`config.mk`:
```
export PLATFORM = ihp-sg13g2
export DESIGN_NAME = config_shadow_store
export DESIGN_NICKNAME = d
export VERILOG_FILES = /design/src/rtl/config_shadow_store.sv
export SDC_FILE = /design/constraint.sdc
export NUM_CORES = 1
export LEC_CHECK = 0
export BUFFER_PORTS_ARGS = -buffer_cell sg13g2_buf_4
export CAP_MARGIN = 40
export CORE_MARGIN = 25
export CORE_UTILIZATION = 60
export CTS_BUF_LIST = sg13g2_buf_4 sg13g2_buf_8
export DETAILED_ROUTE_END_ITERATION = 12
export GPL_TIMING_DRIVEN = 0
export PLACE_DENSITY = 0.84
export SLEW_MARGIN = 5
export SYNTH_ARGS = -nofsm -noshare
export SYNTH_HDL_FRONTEND = slang
export SYNTH_SLANG_ARGS = --single-unit
```
`constraint.sdc`:
```
create_clock -name clk -period 1.7 [get_ports clk]
set_input_delay 0.085 -clock clk [delete_from_list [all_inputs] [get_ports clk]]
set_output_delay 0.085 -clock clk [all_outputs]
set_load 0.02 [all_outputs]
```
`src/rtl/config_shadow_store.sv`:
```
// config_shadow_store: double-buffered serial configuration store; frames shift into a shadow
// register and move to the active outputs on a length-checked commit. Optional macro: CONFIG_PARITY_EN.
`default_nettype none

module config_shadow_store #(
  parameter int                           ClockConfigWidth   = 4,
  parameter int                           NumCoeffs          = 4,
  parameter int                           CoeffWidth         = 8,
  parameter logic [ClockConfigWidth-1:0]  DefaultClockConfig = 4'hf,
  parameter logic                         DefaultSymCoeffs   = 1'b1,
  parameter logic [CoeffWidth-1:0]        DefaultCoeff       = '0
) (
  input  logic                             clk,
  input  logic                             resetN,
  input  logic                             serialEn,
  input  logic                             serialIn,
  output logic                             serialOut,
  input  logic                             commit,
  output logic [ClockConfigWidth-1:0]      clockConfig,
  output logic                             symCoeffs,
  output logic [NumCoeffs*CoeffWidth-1:0]  coeffs,
  output logic                             updated,
  output logic                             frameError
);

  localparam int CoeffBits  = NumCoeffs * CoeffWidth;
  localparam int FieldBits  = ClockConfigWidth + 1 + CoeffBits;
`ifdef CONFIG_PARITY_EN
  localparam int ParityBits = 1;
`else
  localparam int ParityBits = 0;
`endif
  localparam int FrameSize  = FieldBits + ParityBits;
  localparam int CountWidth = $clog2(FrameSize + 2);

  localparam logic [CountWidth-1:0] c_COUNT_FULL = CountWidth'(FrameSize);
  localparam logic [CountWidth-1:0] c_COUNT_OVF  = CountWidth'(FrameSize + 1);
  localparam logic [FieldBits-1:0]  c_DEF_FIELDS =
    {DefaultSymCoeffs, {NumCoeffs{DefaultCoeff}}, DefaultClockConfig};

  // The reset frame carries a matching parity bit so an untouched shadow is a valid frame.
`ifdef CONFIG_PARITY_EN
  localparam logic [FrameSize-1:0] c_DEF_FRAME = {c_DEF_FIELDS, ^c_DEF_FIELDS};
`else
  localparam logic [FrameSize-1:0] c_DEF_FRAME = c_DEF_FIELDS;
`endif

  logic [FrameSize-1:0]        r_shadow;
  logic [CountWidth-1:0]       r_bitCount;
  logic [ClockConfigWidth-1:0] r_clockConfig;
  logic                        r_symCoeffs;
  logic [CoeffBits-1:0]        r_coeffs;
  logic                        r_updated;
  logic                        r_frameError;
  logic                        w_parityOk;
  logic                        w_accept;

`ifdef CONFIG_PARITY_EN
  assign w_parityOk = ~(^r_shadow);
`else
  assign w_parityOk = 1'b1;
`endif

  assign w_accept = commit && !serialEn && (r_bitCount == c_COUNT_FULL) && w_parityOk;

  always_ff @(posedge clk) begin
    if (!resetN) begin
      r_shadow      <= c_DEF_FRAME;
      r_bitCount    <= '0;
      r_clockConfig <= DefaultClockConfig;
      r_symCoeffs   <= DefaultSymCoeffs;
      r_coeffs      <= {NumCoeffs{DefaultCoeff}};
      r_updated     <= 1'b0;
      r_frameError  <= 1'b0;
    end else begin
      r_updated <= 1'b0;
      if (serialEn) begin
        r_shadow <= {r_shadow[FrameSize-2:0], serialIn};
        if (r_bitCount != c_COUNT_OVF) begin
          r_bitCount <= r_bitCount + 1'b1;
        end
      end else if (commit) begin
        r_bitCount <= '0;
      end
      // A commit overlapping a shift is always rejected; the shift itself still happens.
      if (commit) begin
        if (w_accept) begin
          r_symCoeffs   <= r_shadow[FrameSize-1];
          r_coeffs      <= r_shadow[ParityBits+ClockConfigWidth +: CoeffBits];
          r_clockConfig <= r_shadow[ParityBits +: ClockConfigWidth];
          r_updated     <= 1'b1;
          r_frameError  <= 1'b0;
        end else begin
          r_frameError  <= 1'b1;
        end
      end
    end
  end

  assign serialOut   = r_shadow[FrameSize-1];
  assign clockConfig = r_clockConfig;
  assign symCoeffs   = r_symCoeffs;
  assign coeffs      = r_coeffs;
  assign updated     = r_updated;
  assign frameError  = r_frameError;

endmodule

`default_nettype wire

```
==> results of run 1 <==
-- Yosys cell counts (all sizes together) --
| cell type | n | area [um2] |
|---|---|---|
| a221oi | 1 | 14.5 |
| nand2b | 15 | 136 |
| or2 | 1 | 9.07 |
| xnor2 | 1 | 14.5 |
| mux2 | 38 | 689 |
| and3 | 1 | 12.7 |
| dfrbpq | 82 | 4020 |
| nor2 | 2 | 14.5 |
| a21oi | 35 | 318 |
| tiehi | 1 | 7.26 |
| o21ai | 3 | 27.2 |
| and2 | 65 | 590 |
| inv | 5 | 27.2 |
| nand4 | 7 | 76.2 |
| buf | 26 | 216 |
| and4 | 1 | 14.5 |
| nand3 | 9 | 81.6 |
| nor2b | 2 | 18.1 |
| nor4 | 1 | 21.8 |
| nand2 | 78 | 566 |
| nor3 | 1 | 9.07 |
| nand3b | 1 | 12.7 |
-- state kept, by name, summed over array words and instances, names as in the netlist --
signal,cells
clockConfig,4
symCoeffs,1
updated,1
frameError,1
r_bitCount,6
r_shadow,37
coeffs,32
-- worst min path at each step --
stage	endpoint	slack (ns)	cells after the start
after floorplan	r_shadow[0]$_SDFFE_PN1P_	0.22	2
after CTS	r_bitCount[0]$_SDFFE_PN0P_	0.02	4
final	r_bitCount[2]$_SDFFE_PN0P_	0.04	4
after global placement	r_shadow[0]$_SDFFE_PN1P_	0.29	3
after global routing	r_bitCount[2]$_SDFFE_PN0P_	0.03	4
after detailed placement	r_shadow[0]$_SDFFE_PN1P_	0.30	3
-- critical path: stages, from the launching register on --
cell and delay [ns]:
dfrbpq_1 0.22, or2_1 0.15, nor4_2 0.22, buf_4 0.17, buf_2 0.16, buf_8 0.12, buf_1 0.23, mux2_1 0.22
-- per-stage QoR --
step	hold WS [ns]	cells
after global routing	0.0308	560
after floorplan	0.216	457
after CTS	0.0197	559
after detailed placement	0.298	526
final	0.0358	560
after global placement	0.285	500
-- routing by layer --
metal / track usage [%] / routed length [um]
Metal3: 11.0 / 5240
Metal4: 0 / 213
Metal2: 18.4 / 6580
Metal5: 0 / 0
-- cell type report --
class	instances	area, um2	share of cell area [%]
inverter	5	27.2	0.309
multi-input combinational	262	2630	29.8
clock inverter	14	76.2	0.866
buffer	26	216	2.45
timing repair buffer	72	855	9.71
tie	82	595	6.76
clock buffer	17	392	4.45
sequential	82	4020	45.6
-- timing repair --
item / 4_1_cts / 5_1_grt
endpoints found under the hold margin: 3 / 0
hold buffers: 2 / 0
setup endpoints to repair: 7 / 8
resized for setup: 1 / 0
setup buffers: 0 / 1
pin swaps: 0 / 1
-- cell families (layout without fill, tap and decap cells) --
logic type | count (synthesis) | in the layout | synth area share, %
simple gates | 184 | 184 | 22.7
xor+xnor | 1 | 1 | 0.211
buf+inv | 31 | 134 | 3.53
mux | 38 | 38 | 10.0
other cells | 1 | 82 | 0.105
compound gates | 39 | 39 | 5.21
flops | 82 | 82 | 58.3
-- power by group through the flow --
stage          Sequential [W]  Combinational (W)  Clock (W)
3_5_place_dp          0.00264           0.000122          0
5_1_grt               0.00261           0.000146    0.00135
3_3_place_gp          0.00264           0.000104          0
6_report              0.00261           0.000128    0.00125
4_1_cts               0.00261           0.000125    0.00126
2_1_floorplan         0.00264          0.0000757          0
==> flow_metrics.py, run 1 <==
metrics = {
    "place": {
        "dp_hpwl_mm": 9.25,
        "placed_area_um2": 8290,
        "pre_cts_slack_ns": -0.0916,
        "place_congestion": 0.524,
        "portBuffers": 43,
    },
    "clock_network": {
        "path_clk_slew_ns": 0.04,
        "clk_latency_ns": 0.34,
        "htree_levels": 4,
        "numCtsBuffers": 17,
        "clock_path_buffers": 2,
        "cts.sinks": 82,
        "cts_tree": "done",
        "cts-root-buf": "buf_4",
    },
    "routing": {
        "drt-wirelength-per-cell_um": 21.5,
        "ant_nets": 0,
        "drt-total-wl_mm": 12.0,
        "drc_errors": 0,
        "vias": 2930,
        "dr.pass1.iters": 4,
        "vias_per_cell": 5.23,
        "drt_iter0_markers": 171,
    },
    "global_routing": {
        "grt_max_degree": 17,
        "grt.overflow.total": 0,
        "antenna_found_initial": 0,
        "grt_pass1_vias": 3034,
        "grtUsageTotal_pct": 7.15,
        "grt_pass1_wl_mm": 19.7,
    },
    "power": {
        "leakage_nw": 184,
        "switchingPower_w": 0.000614,
        "power_density_nw_per_um2": 453,
        "p_seq_share_pct": 65.5,
        "switching_share_pct": 15.4,
        "peakVddDrop_mv": 5.81,
        "p_int_w": 0.00337,
        "clock_power_share_pct": 31.3,
        "finalPower_w": 0.00399,
        "power_frac_comb_pct": 3.2,
    },
    "setup_path": {
        "required_ns": 1.92,
        "crit_type": "flip-flop to flip-flop",
        "reg2reg_to": "clockConfig[1]$_SDFFE_PN1P_",
        "cp_max_fo": 8,
        "crit_start": "r_bitCount[3]$_SDFFE_PN0P_",
        "rr_worst_depth": 7,
        "arrival_ns": 1.83,
        "rrSetupSlack_ns": 0.09,
        "worst_setup_path_end_kind": "flip-flop",
        "worst_setup_path_start_kind": "flip-flop",
        "r2r-start": "r_bitCount[3]$_SDFFE_PN0P_",
        "critical_path.endpoint": "clockConfig[1]$_SDFFE_PN1P_",
    },
    "finish": {
        "most-common-layout-cells": "dfrbpq_1, tiehi, nand2_1",
        "drive_gt1_share_pct": 11.8,
        "nNetsFinal": 553,
        "diodes": 0,
        "utilization_pct": 80.9,
        "area_delta_synth_final_pct": 27.7,
        "fin_area_um2": 8800,
        "fillers": 454,
    },
    "synthesis": {
        "yosysWarnings": 1,
        "avgSynthCellArea_um2": 18.3,
        "syn-cell-area_um2": 6890,
        "yosysSeqAreaShare_pct": 58.3,
        "yosysUniqueCellTypes": 25,
        "synth_cells": 376,
        "synth-seq-cells": 82,
    },
    "sta": {
        "layout_min_cycle_time_ns": 1.61,
        "tightestPinTransition_ns": 0.259,
        "finalSetupViolCount": 0,
        "fin_tns_setup_ns": 0,
        "hold_viol": 0,
        "post-route-period-util_pct": 94.6,
        "fin_ws_ns": 0.0919,
        "max_freq_mhz": 622,
        "grt_setup_unrepaired": "no",
        "relSlewSlack_pct": 89.7,
        "finalClockSkew_ns": 0.00255,
        "drv_fanout": 1,
        "final_max_slew_viol_count": 0,
    },
    "floorplanning": {
        "nWellTaps": 0,
        "die_width_um": 157,
        "start_util_pct": 63.4,
        "dieArea_um2": 24700,
        "ios": 45,
        "num_rows": 27,
        "core_area_um2": 10900,
        "die_height_um": 157,
    },
    "status": {
        "outcome": "complete, but fails checks",
        "failed_checks": "fanout limit",
    },
    "flow_run": {
        "cap_violations": 0,
    },
    "worst_hold_path": {
        "hp-start": "serialEn",
        "worstHoldPathType": "primary input to flip-flop",
    },
}
No activity file was read; power rests on OpenSTA's default activity.
==> run 2: changes to the inputs <==
Settings changed: CORE_UTILIZATION 60 to 38, PLACE_DENSITY 0.84 to unset.
==> run 2 against run 1 <==
  * The run still ends with fanout limit unresolved
  * Worst setup slack improved by 0.064 ns
  * Routed wire length shrank 0.30%
  * Fmax rose by 4.1%
  * Sequential cell count stayed put
  * Non-clock buffer count down 1
  * Clock skew increased by 0.0025 ns
  * Critical path depth stayed put
  * Highest routed layer is now Metal5
  * First-iteration DRC count down 33%
  * Die area grew 38%
  * Register-to-register slack improved by 0.06 ns
  * Cell count down 0.18%
==> flow_metrics.py, run 2 (synthesized netlist as in run 1, its figures left out) <==
metrics = {
    "setup_path": {
        "max_stage_delay_ns": 0.27,
        "required_ns": 1.91,
        "cp_common_cell": "buf_2",
        "worst_setup_path_end_kind": "flip-flop",
        "path_cells": "nand2b_1 > nor4_2 > buf_4 > buf_2 > buf_8 > buf_2 > mux2_1",
        "arrival_ns": 1.76,
        "cp_max_fo": 8,
        "rrSetupSlack_ns": 0.16,
        "rr_worst_depth": 7,
        "worst_setup_path_start_kind": "flip-flop",
        "crit_type": "flip-flop to flip-flop",
        "slowest_stage": "dfrbpq_1",
    },
    "worst_hold_path": {
        "holdPathStages": 3,
        "worstHoldPathType": "primary input to flip-flop",
    },
    "routing": {
        "drc_errors": 0,
        "wl_metal2_mm": 6.44,
        "dr.pass1.iters": 4,
        "top_layer_used": "Metal5",
        "vias": 2902,
        "drt_iter0_markers": 115,
        "routed-wl-metal4_um": 281,
        "vias_per_cell": 5.19,
        "wl_metal3_mm": 5.27,
        "ant_nets": 0,
        "drt-total-wl_mm": 12.0,
        "drt-wirelength-per-cell_um": 21.5,
    },
    "clock_network": {
        "cts-root-buf": "buf_4",
        "path_clk_slew_ns": 0.04,
        "numCtsBuffers": 17,
        "clock_path_buffers": 2,
        "htree_levels": 4,
        "cts_tree": "done",
        "clk_latency_ns": 0.33,
        "post-cts-setup-buffers": 0,
        "cts.sinks": 82,
    },
    "status": {
        "failed_checks": "fanout limit",
        "outcome": "complete, but fails checks",
    },
    "sta": {
        "layout_min_cycle_time_ns": 1.54,
        "max_freq_mhz": 647,
        "relSlewSlack_pct": 90.5,
        "finalSetupViolCount": 0,
        "post-route-period-util_pct": 90.9,
        "fin_tns_setup_ns": 0,
        "finalClockSkew_ns": 0.00505,
        "drv_fanout": 1,
        "fin_ws_ns": 0.155,
        "final_max_slew_viol_count": 0,
        "grt_setup_unrepaired": "no",
        "hold_viol": 0,
        "tightestPinTransition_ns": 0.239,
    },
    "floorplanning": {
        "dieArea_um2": 34100,
        "num_rows": 35,
        "start_util_pct": 38.9,
        "die_width_um": 185,
        "ios": 45,
        "die_height_um": 185,
        "nWellTaps": 0,
        "core_area_um2": 17700,
    },
    "finish": {
        "fillers": 1044,
        "area_delta_synth_final_pct": 27.6,
        "nNetsFinal": 552,
        "drive_gt1_share_pct": 12.0,
        "max_flop_register": "r_shadow",
        "diodes": 0,
        "largest_reg_flops": 37,
        "most-common-layout-cells": "dfrbpq_1, tiehi, nand2_1",
    },
    "place": {
        "dp_hpwl_mm": 9.38,
        "place_congestion": 0.489,
        "portBuffers": 43,
        "pre_cts_slack_ns": -0.0770,
    },
    "power": {
        "leakage_nw": 598,
        "power_density_nw_per_um2": 454,
        "finalPower_w": 0.00399,
        "peakVddDrop_mv": 6.67,
    },
    "global_routing": {
        "grt_pass1_wl_mm": 19.6,
        "antenna_found_initial": 0,
        "grtUsageTotal_pct": 5.07,
        "grt_pass1_vias": 3016,
        "grt.overflow.total": 0,
        "grt_max_degree": 17,
    },
    "flow_run": {
        "cap_violations": 0,
    },
}
[run 2: cell count changes in the layout (fill, tap and decap cells not counted), sizes merged]
cell / change
buf: -1
[run 2: worst paths after layout]
check / startpoint / endpoint
min reg2reg: r_shadow[18]$_SDFFE_PN0P_ / r_shadow[19]$_SDFFE_PN0P_
min: resetN / coeffs[6]$_SDFFE_PN0P_
max reg2reg: r_bitCount[0]$_SDFFE_PN0P_ / clockConfig[0]$_SDFFE_PN1P_
max: r_bitCount[0]$_SDFFE_PN0P_ / clockConfig[0]$_SDFFE_PN1P_
[run 2: per-layer routing]
| metal | track usage, % | up-vias |
|---|---|---|
| Metal5 | 0 | - |
| Metal4 | 0.0927 | 2 |
| Metal3 | 7.78 | 64 |
| Metal2 | 13.0 | 1266 |
| Metal1 | - | 1570 |
[run 2: worst max-delay path: cells and delay by family (launching register included)]
| kind | cells | cell delay (ns) |
|---|---|---|
| buf+inv | 4 | 0.61 |
| flops | 1 | 0.27 |
| simple gates | 2 | 0.35 |
| mux | 1 | 0.20 |
[run 2: layout make-up]
cell class	count	area (um2)	share of cell area, %
plain buffers	26	216	2.45
clock buffers	17	392	4.45
clock inverters	14	76.2	0.866
inverters	5	27.2	0.309
multi-input cells	262	2630	29.8
flip-flops and latches	82	4020	45.7
tie cells	82	595	6.76
repair buffers	71	849	9.65
[run 2: what timing repair did]
action | in CTS | in global routing
endpoints found under the hold margin | 2 | 0
gates resized for setup | 1 | 1
hold buffers | 2 | 0
setup endpoints to repair | 7 | 7
[run 2: stage by stage]
step	utilization (%)	instance area [um2]	hold slack [ns]	instances
global route	49.7	8800	0.0123	559
detailed placement	46.8	8290	0.304	526
finish	49.7	8800	0.0370	559
CTS	49.6	8800	0.0206	559
floorplan	-	7480	0.216	457
global placement	45.7	8100	0.288	500
[run 2: report_power, final]
| group | switching (W) | total, W | internal (W) |
|---|---|---|---|
| sequential | 0.0000116 | 0.00261 | 0.00260 |
| combinational | 0.0000869 | 0.000126 | 0.0000390 |
| clock | 0.000522 | 0.00126 | 0.000734 |
==> run 3: changes to the inputs <==
Settings changed: CTS_BUF_LIST sg13g2_buf_4 sg13g2_buf_8 to sg13g2_buf_8 sg13g2_buf_16.
==> run 3 against run 2 <==
  * The flow still finishes with violations (fanout limit)
  * Sequential cell count unchanged
  * Global-route usage up 0.13 points
  * Routed wire length up 2.0%
  * Highest routed layer is now Metal4
  * First-iteration DRC count down 6.1%
  * Via count down 1.4%
==> flow_metrics.py, run 3 (synthesized netlist as in run 1, its figures left out) <==
metrics = {
    "place": {
        "place_congestion": 0.489,
        "dp_hpwl_mm": 9.38,
        "portBuffers": 43,
        "placed_area_um2": 8290,
        "dp.cells": 526,
        "pre_cts_slack_ns": -0.0770,
    },
    "global_routing": {
        "grt_max_degree": 17,
        "grtUsageTotal_pct": 5.19,
        "antenna_found_initial": 0,
        "grt_pass1_vias": 3071,
        "grt_pass1_wl_mm": 19.9,
        "grt.overflow.total": 0,
    },
    "sta": {
        "max_freq_mhz": 649,
        "fin_ws_ns": 0.159,
        "final_max_slew_viol_count": 0,
        "layout_min_cycle_time_ns": 1.54,
        "relSlewSlack_pct": 90.9,
        "finalSetupViolCount": 0,
        "drv_fanout": 1,
        "hold_viol": 0,
        "grt_setup_unrepaired": "no",
        "post-route-period-util_pct": 90.6,
        "finalClockSkew_ns": 0.00578,
        "tightestPinTransition_ns": 0.229,
    },
    "setup_path": {
        "critPathBufInv": 4,
        "required_ns": 1.87,
        "crit_start": "r_bitCount[3]$_SDFFE_PN0P_",
        "worst_setup_path_start_kind": "flip-flop",
        "cp_common_cell": "buf_2",
        "r2r-start": "r_bitCount[3]$_SDFFE_PN0P_",
        "path_cells": "or2_1 > nor4_2 > buf_4 > buf_2 > buf_8 > buf_2 > mux2_1",
        "max_stage_delay_ns": 0.24,
        "cp_max_fo": 8,
        "arrival_ns": 1.71,
        "worst_setup_path_end_kind": "flip-flop",
        "critPathTopFamily": "buffers and inverters",
        "crit_type": "flip-flop to flip-flop",
        "slowest_stage": "nor4_2",
    },
    "routing": {
        "vias": 2860,
        "drt-total-wl_mm": 12.2,
        "dr.pass1.iters": 4,
        "drc_errors": 0,
        "ant_nets": 0,
        "vias_per_cell": 5.13,
        "drt_iter0_markers": 108,
        "drt-wirelength-per-cell_um": 21.9,
    },
    "finish": {
        "most-common-layout-cells": "dfrbpq_1, tiehi, nand2_1",
        "fin_area_um2": 9140,
        "diodes": 0,
        "drive_gt1_share_pct": 12.0,
        "fin_cells": 558,
        "area_delta_synth_final_pct": 32.6,
        "max_flop_register": "r_shadow",
        "nNetsFinal": 551,
        "largest_reg_flops": 37,
    },
    "power": {
        "finalPower_w": 0.00482,
        "leakage_nw": 589,
        "power_density_nw_per_um2": 527,
        "peakVddDrop_mv": 10.4,
    },
    "worst_hold_path": {
        "hp-start": "commit",
        "worstHoldPathType": "primary input to flip-flop",
    },
    "floorplanning": {
        "die_width_um": 185,
        "core_area_um2": 17700,
        "die_height_um": 185,
        "nWellTaps": 0,
        "num_rows": 35,
        "start_util_pct": 38.9,
        "ios": 45,
        "dieArea_um2": 34100,
    },
    "clock_network": {
        "cts.sinks": 82,
        "path_clk_slew_ns": 0.03,
        "htree_levels": 4,
        "post-cts-setup-buffers": 0,
        "clock_path_buffers": 2,
        "cts_tree": "done",
        "cts-root-buf": "buf_8",
        "clk_latency_ns": 0.29,
        "numCtsBuffers": 17,
    },
    "status": {
        "failed_checks": "fanout limit",
        "outcome": "complete, but fails checks",
    },
    "flow_run": {
        "cap_violations": 0,
    },
}
run 3: changes by cell type in the layout (fill, tap and decap cells not counted):
| cell | change |
|---|---|
| buf_4 | -1 |
| buf_16 | +16 |
| dlygate4sd3_1 | -1 |
| buf_8 | -15 |
run 3: timing repair:
action	CTS	global route
endpoints found under the hold margin	1	0
pin swaps	0	0
gates resized for setup	1	1
setup endpoints to repair	7	7
gates cloned	0	0
hold buffers	1	0
run 3: final timing paths:
path / endpoint / slack, ns / cells after the start
max: clockConfig[2]$_SDFFE_PN1P_ / 0.16 / 7
min: frameError$_SDFFE_PN0P_ / 0.01 / 3
max reg2reg: clockConfig[2]$_SDFFE_PN1P_ / 0.16 / 7
min reg2reg: r_shadow[19]$_SDFFE_PN0P_ / 0.31 / 2
run 3: final cells by class:
class / instances / area, um2
clock inverters: 14 / 76.2
repair buffers: 70 / 833
flip-flops and latches: 82 / 4020
plain buffers: 26 / 216
tie cells: 82 / 595
clock buffers: 17 / 749
fillers: 1013 / 8580
multi-input cells: 262 / 2630
inverters: 5 / 27.2
run 3: stage by stage:
stage	setup TNS, ns	util, %	hold WS, ns
after floorplan	0	-	0.216
final	0	51.6	0.0146
after detailed placement	-0.445	46.8	0.304
after global routing	0	51.6	0.00128
after global placement	0	45.7	0.288
after CTS	0	51.6	0.00197
run 3: metal layers:
metal	vias to the layer above	GRT usage [%]	routed length, um
Metal3	43	7.98	5270
Metal2	1249	13.3	6770
Metal1	1568	-	-
Metal4	0	0.0927	194
Metal5	-	0	0
run 3: worst reg2reg max path: cells and delay by family, from the launching register on:
family / cells / stage delay [ns]
buf+inv: 4 / 0.62
simple gates: 2 / 0.39
mux: 1 / 0.20
flops: 1 / 0.23
run 3: where the power goes:
group / internal, W / switching, W
Combinational: 0.0000378 / 0.0000875
Sequential: 0.00260 / 0.0000114
Clock: 0.00143 / 0.000647
Total: 0.00407 / 0.000746
